--- src/rtl/des_ctrl_pkg.sv ---
// Shared definitions for the 3DES control unit command stream:
// mode codes, sequencer states and default block geometry.
package des_ctrl_pkg;

   localparam int unsigned KEY_BYTES_DEF = 24;
   localparam int unsigned BLK_BYTES_DEF = 8;

   // Command codes consumed by the control unit; 7 is reserved and never driven.
   typedef enum logic [2:0] {
      M_IDLE    = 3'd0,
      M_KEY_ENC = 3'd1,
      M_KEY_DEC = 3'd2,
      M_DAT_ENC = 3'd3,
      M_DAT_DEC = 3'd4,
      M_CLEAR   = 3'd5,
      M_UNLOAD  = 3'd6
   } mode_t;

   typedef enum logic [2:0] {
      IDLE,
      CLEAR,
      KEY,
      DATA,
      WAIT,
      UNLOAD,
      CLEAR_ABORT
   } state_t;

endpackage

--- src/rtl/des_cmd_seq_if.sv ---
// Host-side byte handshake and job-request signals of the command sequencer.
interface des_cmd_seq_if;

   logic start;
   logic rekey;
   logic decrypt;
   logic in_valid;
   logic in_ready;
   logic core_done;
   logic out_valid;
   logic out_ready;

   modport master (
      output start, rekey, decrypt, in_valid, core_done, out_ready,
      input  in_ready, out_valid
   );

   modport slave (
      input  start, rekey, decrypt, in_valid, core_done, out_ready,
      output in_ready, out_valid
   );

endinterface

--- src/rtl/des_cmd_seq.sv ---
// Job sequencer: turns host byte handshakes into clear/key/data/unload
// commands for the 3DES control unit, with a bounded wait for the core.
module des_cmd_seq
   import des_ctrl_pkg::*;
#(
   parameter int unsigned KEY_BYTES = KEY_BYTES_DEF,
   parameter int unsigned BLK_BYTES = BLK_BYTES_DEF,
   parameter int unsigned TIMEOUT   = 1023,
   localparam int unsigned CNT_W    = $clog2(KEY_BYTES + 1)
) (
   input  logic             clk,
   input  logic             rst,
   des_cmd_seq_if.slave     host,
   output logic [2:0]       mode,
   output logic             busy,
   output logic             err_timeout,
   output logic [CNT_W-1:0] byte_cnt
);

   localparam int unsigned WAIT_W = $clog2(TIMEOUT + 1);

   state_t            state, state_n;
   logic [CNT_W-1:0]  cnt_n;
   logic [WAIT_W-1:0] wait_cnt, wait_n;
   logic              dec_q, dec_n;
   logic              keys_loaded, keys_n;
   logic              err_n;
   mode_t             mode_c;
   logic              in_ready_c;
   logic              out_valid_c;

   // State and counter registers; reset abandons any job without a clear.
   always_ff @(posedge clk) begin
      if (rst) begin
         state       <= IDLE;
         byte_cnt    <= '0;
         wait_cnt    <= '0;
         dec_q       <= 1'b0;
         keys_loaded <= 1'b0;
         err_timeout <= 1'b0;
      end else begin
         state       <= state_n;
         byte_cnt    <= cnt_n;
         wait_cnt    <= wait_n;
         dec_q       <= dec_n;
         keys_loaded <= keys_n;
         err_timeout <= err_n;
      end
   end

   // Next state, counter updates and Mealy command outputs.
   always_comb begin
      state_n     = state;
      cnt_n       = byte_cnt;
      wait_n      = wait_cnt;
      dec_n       = dec_q;
      keys_n      = keys_loaded;
      err_n       = err_timeout;
      mode_c      = M_IDLE;
      in_ready_c  = 1'b0;
      out_valid_c = 1'b0;

      case (state)
         IDLE: begin
            if (host.start) begin
               dec_n   = host.decrypt;
               err_n   = 1'b0;
               cnt_n   = '0;
               state_n = (host.rekey || !keys_loaded) ? CLEAR : DATA;
            end
         end

         CLEAR: begin
            mode_c  = M_CLEAR;
            keys_n  = 1'b0;
            cnt_n   = '0;
            state_n = KEY;
         end

         KEY: begin
            in_ready_c = 1'b1;
            if (host.in_valid) begin
               mode_c = dec_q ? M_KEY_DEC : M_KEY_ENC;
               if (byte_cnt == CNT_W'(KEY_BYTES - 1)) begin
                  keys_n  = 1'b1;
                  cnt_n   = '0;
                  state_n = DATA;
               end else begin
                  cnt_n = byte_cnt + CNT_W'(1);
               end
            end
         end

         DATA: begin
            in_ready_c = 1'b1;
            if (host.in_valid) begin
               mode_c = dec_q ? M_DAT_DEC : M_DAT_ENC;
               if (byte_cnt == CNT_W'(BLK_BYTES - 1)) begin
                  cnt_n   = '0;
                  wait_n  = '0;
                  state_n = WAIT;
               end else begin
                  cnt_n = byte_cnt + CNT_W'(1);
               end
            end
         end

         // Completion wins over an expiring timeout in the same cycle.
         WAIT: begin
            if (host.core_done) begin
               state_n = UNLOAD;
            end else if (wait_cnt == WAIT_W'(TIMEOUT)) begin
               err_n   = 1'b1;
               keys_n  = 1'b0;
               state_n = CLEAR_ABORT;
            end else begin
               wait_n = wait_cnt + WAIT_W'(1);
            end
         end

         UNLOAD: begin
            out_valid_c = 1'b1;
            if (host.out_ready) begin
               mode_c = M_UNLOAD;
               if (byte_cnt == CNT_W'(BLK_BYTES - 1)) begin
                  cnt_n   = '0;
                  state_n = IDLE;
               end else begin
                  cnt_n = byte_cnt + CNT_W'(1);
               end
            end
         end

         CLEAR_ABORT: begin
            mode_c  = M_CLEAR;
            state_n = IDLE;
         end

         default: state_n = IDLE;
      endcase
   end

   assign mode           = mode_c;
   assign host.in_ready  = in_ready_c;
   assign host.out_valid = out_valid_c;
   assign busy           = (state != IDLE);

endmodule

--- src/flat_wrapper.sv ---
// flat-port wrapper written by rule: the top's interface ports become plain ports
module des_cmd_seq_flat import des_ctrl_pkg::*;
#(
   parameter int unsigned KEY_BYTES = KEY_BYTES_DEF,
   parameter int unsigned BLK_BYTES = BLK_BYTES_DEF,
   parameter int unsigned TIMEOUT   = 1023,
   localparam int unsigned CNT_W    = $clog2(KEY_BYTES + 1)
)
  (clk, rst, mode, busy, err_timeout, byte_cnt, host_start, host_rekey, host_decrypt, host_in_valid, host_core_done, host_out_ready, host_in_ready, host_out_valid);
  des_cmd_seq_if host_i ();
  input  logic clk;
  input  logic rst;
  output logic [2:0] mode;
  output logic busy;
  output logic err_timeout;
  output logic [CNT_W-1:0] byte_cnt;
  input wire logic [$bits(host_i.start)-1:0] host_start;
  input wire logic [$bits(host_i.rekey)-1:0] host_rekey;
  input wire logic [$bits(host_i.decrypt)-1:0] host_decrypt;
  input wire logic [$bits(host_i.in_valid)-1:0] host_in_valid;
  input wire logic [$bits(host_i.core_done)-1:0] host_core_done;
  input wire logic [$bits(host_i.out_ready)-1:0] host_out_ready;
  output wire logic [$bits(host_i.in_ready)-1:0] host_in_ready;
  output wire logic [$bits(host_i.out_valid)-1:0] host_out_valid;
  assign host_i.start = host_start;
  assign host_i.rekey = host_rekey;
  assign host_i.decrypt = host_decrypt;
  assign host_i.in_valid = host_in_valid;
  assign host_i.core_done = host_core_done;
  assign host_i.out_ready = host_out_ready;
  assign host_in_ready = host_i.in_ready;
  assign host_out_valid = host_i.out_valid;
  des_cmd_seq #(.KEY_BYTES(KEY_BYTES), .BLK_BYTES(BLK_BYTES), .TIMEOUT(TIMEOUT)) u_core (.clk(clk), .rst(rst), .host(host_i), .mode(mode), .busy(busy), .err_timeout(err_timeout), .byte_cnt(byte_cnt));
endmodule
--- config.mk ---
export PLATFORM = asap7
export DESIGN_NAME = des_cmd_seq_flat
export DESIGN_NICKNAME = d
export VERILOG_FILES = /design/src/rtl/des_ctrl_pkg.sv /design/src/rtl/des_cmd_seq_if.sv /design/src/rtl/des_cmd_seq.sv /design/src/flat_wrapper.sv
export SDC_FILE = /design/constraint.sdc
export NUM_CORES = 1
export LEC_CHECK = 0
export BUFFER_PORTS_ARGS = -buffer_cell BUFx3_ASAP7_75t_R
export CAP_MARGIN = 10
export CORE_MARGIN = 1
export CORE_UTILIZATION = 55
export CORNER = BC
export DETAILED_ROUTE_END_ITERATION = 8
export PLACE_DENSITY = 0.81
export SYNTH_ARGS = -nofsm -noshare
export SYNTH_HDL_FRONTEND = slang
export SYNTH_SLANG_ARGS = --single-unit
--- constraint.sdc ---
# times in ps, capacitances in fF
create_clock -name clk -period 370 [get_ports clk]
set_input_delay 55.5 -clock clk [delete_from_list [all_inputs] [get_ports clk]]
set_output_delay 55.5 -clock clk [all_outputs]
set_load 2 [all_outputs]
==> impl_metrics.json, run 1 <==
{
  "intPower_uw": 220,
  "viasPerCell": 7.39,
  "holdPathStages": 2,
  "cts_inserted_buffers": 3,
  "ys_types": 30,
  "port_buffers": 19,
  "worst-endpoint-required_ps": 315,
  "p_seq_share_pct": 32.6,
  "relSlewSlack_pct": 63.3,
  "root_buffer": "BUFx2",
  "clk_pin_slew_ps": 29,
  "vias": 1796,
  "fin_crit_sh_pct": 80.2,
  "htreeDepth": 1,
  "final_layout_size_suffix_gt1_share_pct": 25.9,
  "clockPowerShare_pct": 15.0,
  "fin_nets": 206,
  "finalWirelength_microns": 434,
  "reg2reg_to": "u_core.wait_cnt[6]",
  "r2r_cells": 5,
  "syn_nets": 193,
  "rrSetupSlack_ps": 108,
  "tns_ps": 0,
  "multi_input_area_sq_um": 13.7,
  "final_cell_mix": "21 x DFFHQNx1, 20 x INVx1, 19 x BUFx3",
  "yosysWarningCount": 1,
  "slowest_stage": "DFFHQNx1",
  "ys_seq_area_share_pct": 28.1,
  "max_cap_viol_count": 0,
  "place_congestion": 0.512,
  "power_density_mw_per_mm2": 15800,
  "die_w_microns": 8.30,
  "use_m2_pct": 16.4,
  "hold_start": "rst",
  "endpoint_kind": "output pin",
  "initial_core_util_pct": 56.1,
  "clk_path_buf_depth": 2,
  "m3_usage_pct": 17.2,
  "crit_path_max_fanout": 17,
  "final_util_pct": 62.5,
  "cts_sinks": 21,
  "critPathMaxStageDelay_ps": 77,
  "cts_tree": "done",
  "syn2layout_area_growth_pct": 11.4,
  "hpwlAfterDp_microns": 323,
  "drt-initial-drc-count": 27,
  "grt-ovfl-total": 0,
  "dieArea_sq_um": 68.8,
  "drc": 0,
  "synthesis.area_sq_um": 21.8,
  "post_drt_wl_per_cell_microns": 1.79,
  "cts_hold_buf": 0,
  "clkLatencyLatePin_ps": 36,
  "ant_nets": 0,
  "holdCritPathClass": "in -> reg",
  "postCtsSetupRepairBufs": 0,
  "hold_path_end": "u_core.state[1]",
  "synth-seq-cells": 21,
  "grt_max_degree": 20,
  "arrival_ps": 241,
  "max_slew.worst_pin.slew_ps": 118,
  "p_sw_share_pct": 42.6,
  "grt-busiest-layer": "M3",
  "p_comb_share_pct": 52.4,
  "firstDrtPassIters": 4,
  "grt_use_m4_pct": 1.77,
  "die_h_microns": 8.30,
  "fill_cells": 216,
  "final_common_cell": "DFFHQNx1",
  "crit_path_start_kind": "register",
  "finalSetupViolations": 0,
  "seq_area_sq_um": 6.12,
  "grt_first_pass_wirelength_microns": 700,
  "r2r-start": "u_core.state[1]",
  "finalHoldViolCount": 0,
  "cts_resized": 0,
  "postSynthAreaPerCell_sq_um": 0.118,
  "core_area_sq_um": 38.9,
  "min_period_ps": 297,
  "final-max-slew-violation-count": 0,
  "num_rows": 23,
  "ir_drop_mv": 4.46,
  "finClkSkew_ps": 3.64,
  "fmax_mhz": 3370,
  "rsz0062_at_grt": "false",
  "crit_chain": "INVx1 > AND3x1 > AO32x1 > AO21x1 > BUFx3",
  "grt_pass1_vias": 1582,
  "critical_path_class": "reg -> out",
  "grt_use_total_pct": 7.75,
  "status": "finished clean",
  "switching_power_uw": 164,
  "p_leak_nw": 14.8,
  "io_pins": 20,
  "whs_ps": 37.1,
  "synthCells": 185,
  "diodes": 0
}
-- final cells by class --
class / count / share of cell area, %
clock buffers: 4 / 1.86
well taps: 46 / 5.52
multi-input cells: 131 / 56.5
repair buffers: 19 / 6.84
flip-flops and latches: 21 / 25.2
inverters: 22 / 4.08
-- synth_stat cells, drive strengths merged --
cell type / n / area, sq um
AOI21: 6 / 0.700
AO221: 1 / 0.146
OAI21: 6 / 0.700
NOR2: 4 / 0.408
NAND3: 1 / 0.160
OR5: 3 / 0.350
NAND2: 13 / 1.14
AND2: 6 / 0.525
AND4: 4 / 0.408
AOI211: 1 / 0.175
AO21: 16 / 1.40
INV: 22 / 0.991
AND3: 12 / 1.05
OA22: 2 / 0.292
AOI221: 6 / 1.22
OR3: 17 / 1.49
OA21: 5 / 0.510
OR2: 5 / 0.437
OR4: 8 / 0.831
OA211: 6 / 0.700
DFFHQN: 21 / 6.12
AND5: 1 / 0.117
BUF: 11 / 0.962
NOR3: 1 / 0.160
AO32: 7 / 0.816
-- routing by layer --
metal	share of wire, %	routed length (microns)
M2	36	158
M3	53	231
M4	7.8	34
M5	2.3	10
M6	0	0
M7	0	0
-- logic make-up after synthesis --
kind of cell / share of synthesized area, %
AND/OR/NAND/NOR: 32.4
AO/OA/AOI/OAI: 30.5
buffers and inverters: 8.96
flip-flops: 28.1
-- power by group through the flow --
stage	logic (mW)	registers, mW	clock network (mW)
floorplan	0.199	0.105	0
global placement	0.198	0.129	0
detailed placement	0.199	0.129	0
CTS	0.200	0.125	0.0578
global route	0.208	0.127	0.0597
finish	0.201	0.125	0.0575
-- worst max-delay path: cells and delay by family (launching register included) --
family | cells | cell delay (ps)
flops | 1 | 77
buf+inv | 2 | 54
compound gates | 2 | 38
simple gates | 1 | 35
-- flip-flops by register name, summed over array words and instances, names as in the netlist --
signal and cells:
u_core.dec_q 1, u_core.byte_cnt 5, u_core.keys_loaded 1, u_core.state 3, u_core.err_timeout 1, u_core.wait_cnt 10
-- metrics by stage --
stage	setup WS, ps	area, sq um	power [mW]	cells
finish	73.2	24.3	0.384	243
global route	65.2	24.3	0.395	243
CTS	75.0	24.3	0.383	243
detailed placement	119	23.9	0.328	239
global placement	121	23.9	0.326	239
floorplan	163	21.8	0.303	185
-- worst max-delay path by stage --
stage	startpoint	to	slack, ps
3_5_place_dp	u_core.state[1]	mode[1]	119
3_3_place_gp	u_core.state[1]	mode[1]	121
6_report	u_core.state[1]	mode[1]	73
2_1_floorplan	u_core.state[2]	mode[1]	163
5_1_grt	u_core.state[1]	mode[1]	65
4_1_cts	u_core.state[1]	mode[1]	75
(Power assumes the default switching activity.)
==> inputs of run 2 (changes only) <==
Clock period 370 ps to 280 ps, I/O delays scaled along.
==> run 2 against run 1 <==
Hold slack worse by 14 ps. Register-to-register slack worse by 66 ps. Final cell count up 1.2%. Global-route usage up 0.28 points. Critical path type unchanged. Largest cell class unchanged.
==> impl_metrics.json, run 2 (synthesis results as in run 1) <==
{
  "status": "finished clean",
  "cts_sinks": 21,
  "cts_resized": 0,
  "finalWirelength_microns": 433,
  "io_pins": 20,
  "endpoint_kind": "output pin",
  "clkLatencyLatePin_ps": 36,
  "wl_m3_microns": 223,
  "post_drt_wl_per_cell_microns": 1.76,
  "grt-ovfl-total": 0,
  "reg_top3": "u_core.wait_cnt x10, u_core.byte_cnt x5, u_core.state x3",
  "arrival_ps": 221,
  "initial_core_util_pct": 56.1,
  "vias": 1790,
  "fin_crit_sh_pct": 93.9,
  "tns_ps": 0,
  "die_w_microns": 8.30,
  "p_leak_nw": 15.2,
  "finalHoldViolCount": 0,
  "min_period_ps": 263,
  "grt_max_degree": 17,
  "worst-endpoint-required_ps": 238,
  "m2_length_microns": 160,
  "dieArea_sq_um": 68.8,
  "cts_inserted_buffers": 3,
  "post-place-cells": 242,
  "max_slew.worst_pin.slew_ps": 91.8,
  "crit_chain": "INVx1 > AND3x1 > AO32x1 > AO21x1 > BUFx3",
  "fin_nets": 209,
  "crit_path_max_fanout": 11,
  "ir_drop_mv": 5.65,
  "postCtsSetupRepairBufs": 0,
  "place_congestion": 0.509,
  "fmax_mhz": 3800,
  "final_util_pct": 63.2,
  "final_layout_size_suffix_gt1_share_pct": 27.0,
  "finalSetupViolations": 0,
  "ant_nets": 0,
  "drc": 0,
  "finClkSkew_ps": 3.49,
  "grt_use_total_pct": 8.03,
  "grt_first_pass_wirelength_microns": 727,
  "grt_pass1_vias": 1651,
  "clk_path_buf_depth": 2,
  "final-max-slew-violation-count": 0,
  "final_cell_mix": "22 x BUFx3, 21 x DFFHQNx1, 20 x INVx1",
  "slowest_stage": "DFFHQNx1",
  "crit_path_start_kind": "register",
  "critical_path_class": "reg -> out",
  "holdCritPathClass": "in -> reg",
  "relSlewSlack_pct": 71.3,
  "firstDrtPassIters": 2,
  "syn2layout_area_growth_pct": 12.6,
  "hpwlAfterDp_microns": 327,
  "die_h_microns": 8.30,
  "layoutNonFillerInstCount": 246,
  "power_density_mw_per_mm2": 21000,
  "cts_hold_buf": 0,
  "fin_ws_ps": 17.1,
  "drt-initial-drc-count": 30,
  "diodes": 0,
  "final_common_cell": "BUFx3",
  "top_register": "u_core.wait_cnt",
  "port_buffers": 19,
  "whs_ps": 23.0,
  "largest_reg_flops": 10,
  "critPathMaxStageDelay_ps": 63,
  "clk_pin_slew_ps": 28,
  "viasPerCell": 7.28,
  "rsz0062_at_grt": "false",
  "htreeDepth": 1,
  "max_cap_viol_count": 0,
  "root_buffer": "BUFx2",
  "num_rows": 23,
  "pre_cts_slack_ps": 51.5,
  "core_area_sq_um": 38.9,
  "cts_tree": "done",
  "dr_wl_m4_microns": 37
}
-- run 2: stage by stage --
stage / area [sq um] / power [mW]
after detailed placement: 24.1 / 0.441
after global placement: 24.1 / 0.437
after CTS: 24.6 / 0.514
final: 24.6 / 0.516
after global routing: 24.6 / 0.531
after floorplan: 21.8 / 0.401
-- run 2: where the power goes --
group	internal [mW]	switching [mW]	total (mW)	leakage, nW
clock	0.0388	0.0367	0.0755	0.359
sequential	0.130	0.0287	0.159	3.45
combinational	0.128	0.153	0.282	11.4
total	0.297	0.219	0.516	15.2
-- run 2: path summary, 6_finish.rpt --
check / startpoint / end / slack, ps / cells after the start
max: u_core.state[1] / mode[1] / 17 / 5
max reg2reg: u_core.state[1] / u_core.wait_cnt[8] / 42 / 5
min: host_decrypt / u_core.dec_q / 23 / 2
min reg2reg: u_core.wait_cnt[7] / u_core.wait_cnt[7] / 41 / 1
-- run 2: final cells by class --
| type | instances | area (sq um) |
|---|---|---|
| clock buffer | 4 | 0.452 |
| fill | 209 | 14.3 |
| inverter | 22 | 0.991 |
| multi-input combinational | 131 | 13.7 |
| sequential | 21 | 6.12 |
| tap | 46 | 1.34 |
| timing repair buffer | 22 | 1.92 |
-- run 2: routing by layer --
layer	track usage [%]	part of all wire (%)	up-vias
M2	18.3	37	949
M6	0	0	0
M4	1.77	8.5	17
M1	-	-	711
M3	16.6	52	113
M5	2.24	2.8	0
M7	0	0	-
-- run 2: critical path, delay by kind of cell (launching register included) --
family,cells,cell delay [ps]
flops,1,63
buf+inv,2,47
compound gates,2,39
simple gates,1,35
==> inputs of run 3 (changes only) <==
Settings changed: CTS_BUF_LIST set to BUFx2_ASAP7_75t_R BUFx4_ASAP7_75t_R BUFx8_ASAP7_75t_R.
==> run 3 against run 2 <==
Clock skew increased by 0.090 ps. Clock power is 31% lower. Die area is the same. Global-route usage about the same. Combinational power about the same. Core utilization decreased by 0.45 points. Final cell count is the same. Sequential power about the same. Hold slack hardly changed. Final area is 0.71% lower. Sequential cell count stayed put. Routed wire length down 0.92%. Critical endpoint unchanged.
==> impl_metrics.json, run 3 (synthesis results as in run 1) <==
{
  "top_register": "u_core.wait_cnt",
  "final_common_cell": "BUFx3",
  "clk_path_buf_depth": 2,
  "dr_wl_m4_microns": 42,
  "p_sw_share_pct": 44.3,
  "fin_nets": 209,
  "min_period_ps": 262,
  "p_seq_share_pct": 32.2,
  "critical_path_class": "reg -> out",
  "io_pins": 20,
  "worst-endpoint-required_ps": 238,
  "fmax_mhz": 3810,
  "clkLatencyLatePin_ps": 36,
  "core_area_sq_um": 38.9,
  "final_util_pct": 62.7,
  "hpwlAfterDp_microns": 327,
  "switching_power_uw": 218,
  "m2_length_microns": 154,
  "root_buffer": "BUFx2",
  "cts_sinks": 21,
  "finClkSkew_ps": 3.58,
  "initial_core_util_pct": 56.1,
  "max_slew.worst_pin.slew_ps": 90.3,
  "slowest_stage": "DFFHQNx1",
  "grt_pass1_vias": 1650,
  "grt_max_degree": 17,
  "max_cap_viol_count": 0,
  "crit_chain": "INVx1 > AND3x1 > AO32x1 > AO21x1 > BUFx3",
  "final_cell_mix": "22 x BUFx3, 21 x DFFHQNx1, 20 x INVx1",
  "intPower_uw": 274,
  "finalSetupViolations": 0,
  "critPathMaxStageDelay_ps": 63,
  "clockPowerShare_pct": 10.6,
  "die_h_microns": 8.30,
  "final_layout_size_suffix_gt1_share_pct": 27.0,
  "final-max-slew-violation-count": 0,
  "firstDrtPassIters": 2,
  "finalWirelength_microns": 429,
  "endpoint_kind": "output pin",
  "dieArea_sq_um": 68.8,
  "power_uw": 491,
  "holdCritPathClass": "in -> reg",
  "arrival_ps": 220,
  "postCtsSetupRepairBufs": 0,
  "grt-ovfl-total": 0,
  "cts_hold_buf": 0,
  "drt-initial-drc-count": 28,
  "tns_ps": 0,
  "p_comb_share_pct": 57.1,
  "diodes": 0,
  "cts_tree": "done",
  "drc": 0,
  "die_w_microns": 8.30,
  "htreeDepth": 1,
  "ant_nets": 0,
  "status": "finished clean",
  "place_congestion": 0.509,
  "grt_use_total_pct": 7.99,
  "cts_inserted_buffers": 3,
  "viasPerCell": 7.16,
  "crit_path_max_fanout": 11,
  "clk_pin_slew_ps": 28,
  "power_density_mw_per_mm2": 20100,
  "fill_cells": 210,
  "crit_path_start_kind": "register",
  "num_rows": 23,
  "wl_m3_microns": 221,
  "grt_first_pass_wirelength_microns": 725,
  "syn2layout_area_growth_pct": 11.8,
  "rsz0062_at_grt": "false",
  "ir_drop_mv": 6.10,
  "port_buffers": 19,
  "finalHoldViolCount": 0,
  "largest_reg_flops": 10,
  "cts_resized": 0,
  "reg_top3": "u_core.wait_cnt x10, u_core.byte_cnt x5, u_core.state x3",
  "post_drt_wl_per_cell_microns": 1.74,
  "relSlewSlack_pct": 71.8,
  "vias": 1761,
  "p_leak_nw": 15.0,
  "fin_crit_sh_pct": 93.7
}
[run 3: cell count changes in the layout (fill, tap and decap cells not counted)]
cell	delta
INVx2	+1
BUFx12	-1
[run 3: critical path: cells and delay by family (launching register included)]
kind,cells,cell delay [ps]
flops,1,63
buf+inv,2,47
compound gates,2,38
simple gates,1,35
[run 3: worst paths after layout]
kind,start,to,slack [ps],cells past startpoint
max,u_core.state[1],mode[1],18,5
min,host_decrypt,u_core.dec_q,23,2
max reg2reg,u_core.state[1],u_core.wait_cnt[8],43,5
min reg2reg,u_core.wait_cnt[7],u_core.wait_cnt[7],41,1
[run 3: per-stage QoR]
step | hold slack [ps] | std cells | instance area [sq um] | worst slack (ps)
after floorplan | 37.5 | 185 | 21.8 | 77.7
after global placement | 39.1 | 242 | 24.1 | 55.6
after detailed placement | 40.2 | 242 | 24.1 | 51.5
after CTS | 22.8 | 246 | 24.4 | 19.2
after global routing | 21.9 | 246 | 24.4 | 9.62
final | 23.0 | 246 | 24.4 | 17.8
[run 3: final cells by class]
type / count / area, sq um / share of cell area (%)
clock buffer: 3 / 0.219 / 0.897
clock inverter: 1 / 0.0583 / 0.239
inverter: 22 / 0.991 / 4.06
multi-input combinational: 131 / 13.7 / 56.3
sequential: 21 / 6.12 / 25.1
tap: 46 / 1.34 / 5.50
timing repair buffer: 22 / 1.92 / 7.89
[run 3: metal layers]
metal | part of all wire (%) | track usage [%] | vias to the layer above
M7 | 0 | 0 | -
M6 | 0 | 0 | 0
M5 | 2.6 | 2.05 | 0
M4 | 9.8 | 1.77 | 13
M3 | 52 | 16.6 | 123
M2 | 36 | 18.3 | 914
M1 | - | - | 711
[run 3: power groups by stage]
stage          Sequential, mW  Clock [mW]  Combinational [mW]
3_5_place_dp            0.163           0               0.279
6_report                0.158      0.0523               0.281
4_1_cts                 0.158      0.0537               0.280
3_3_place_gp            0.162           0               0.275
2_1_floorplan           0.138           0               0.263
5_1_grt                 0.160      0.0554               0.293
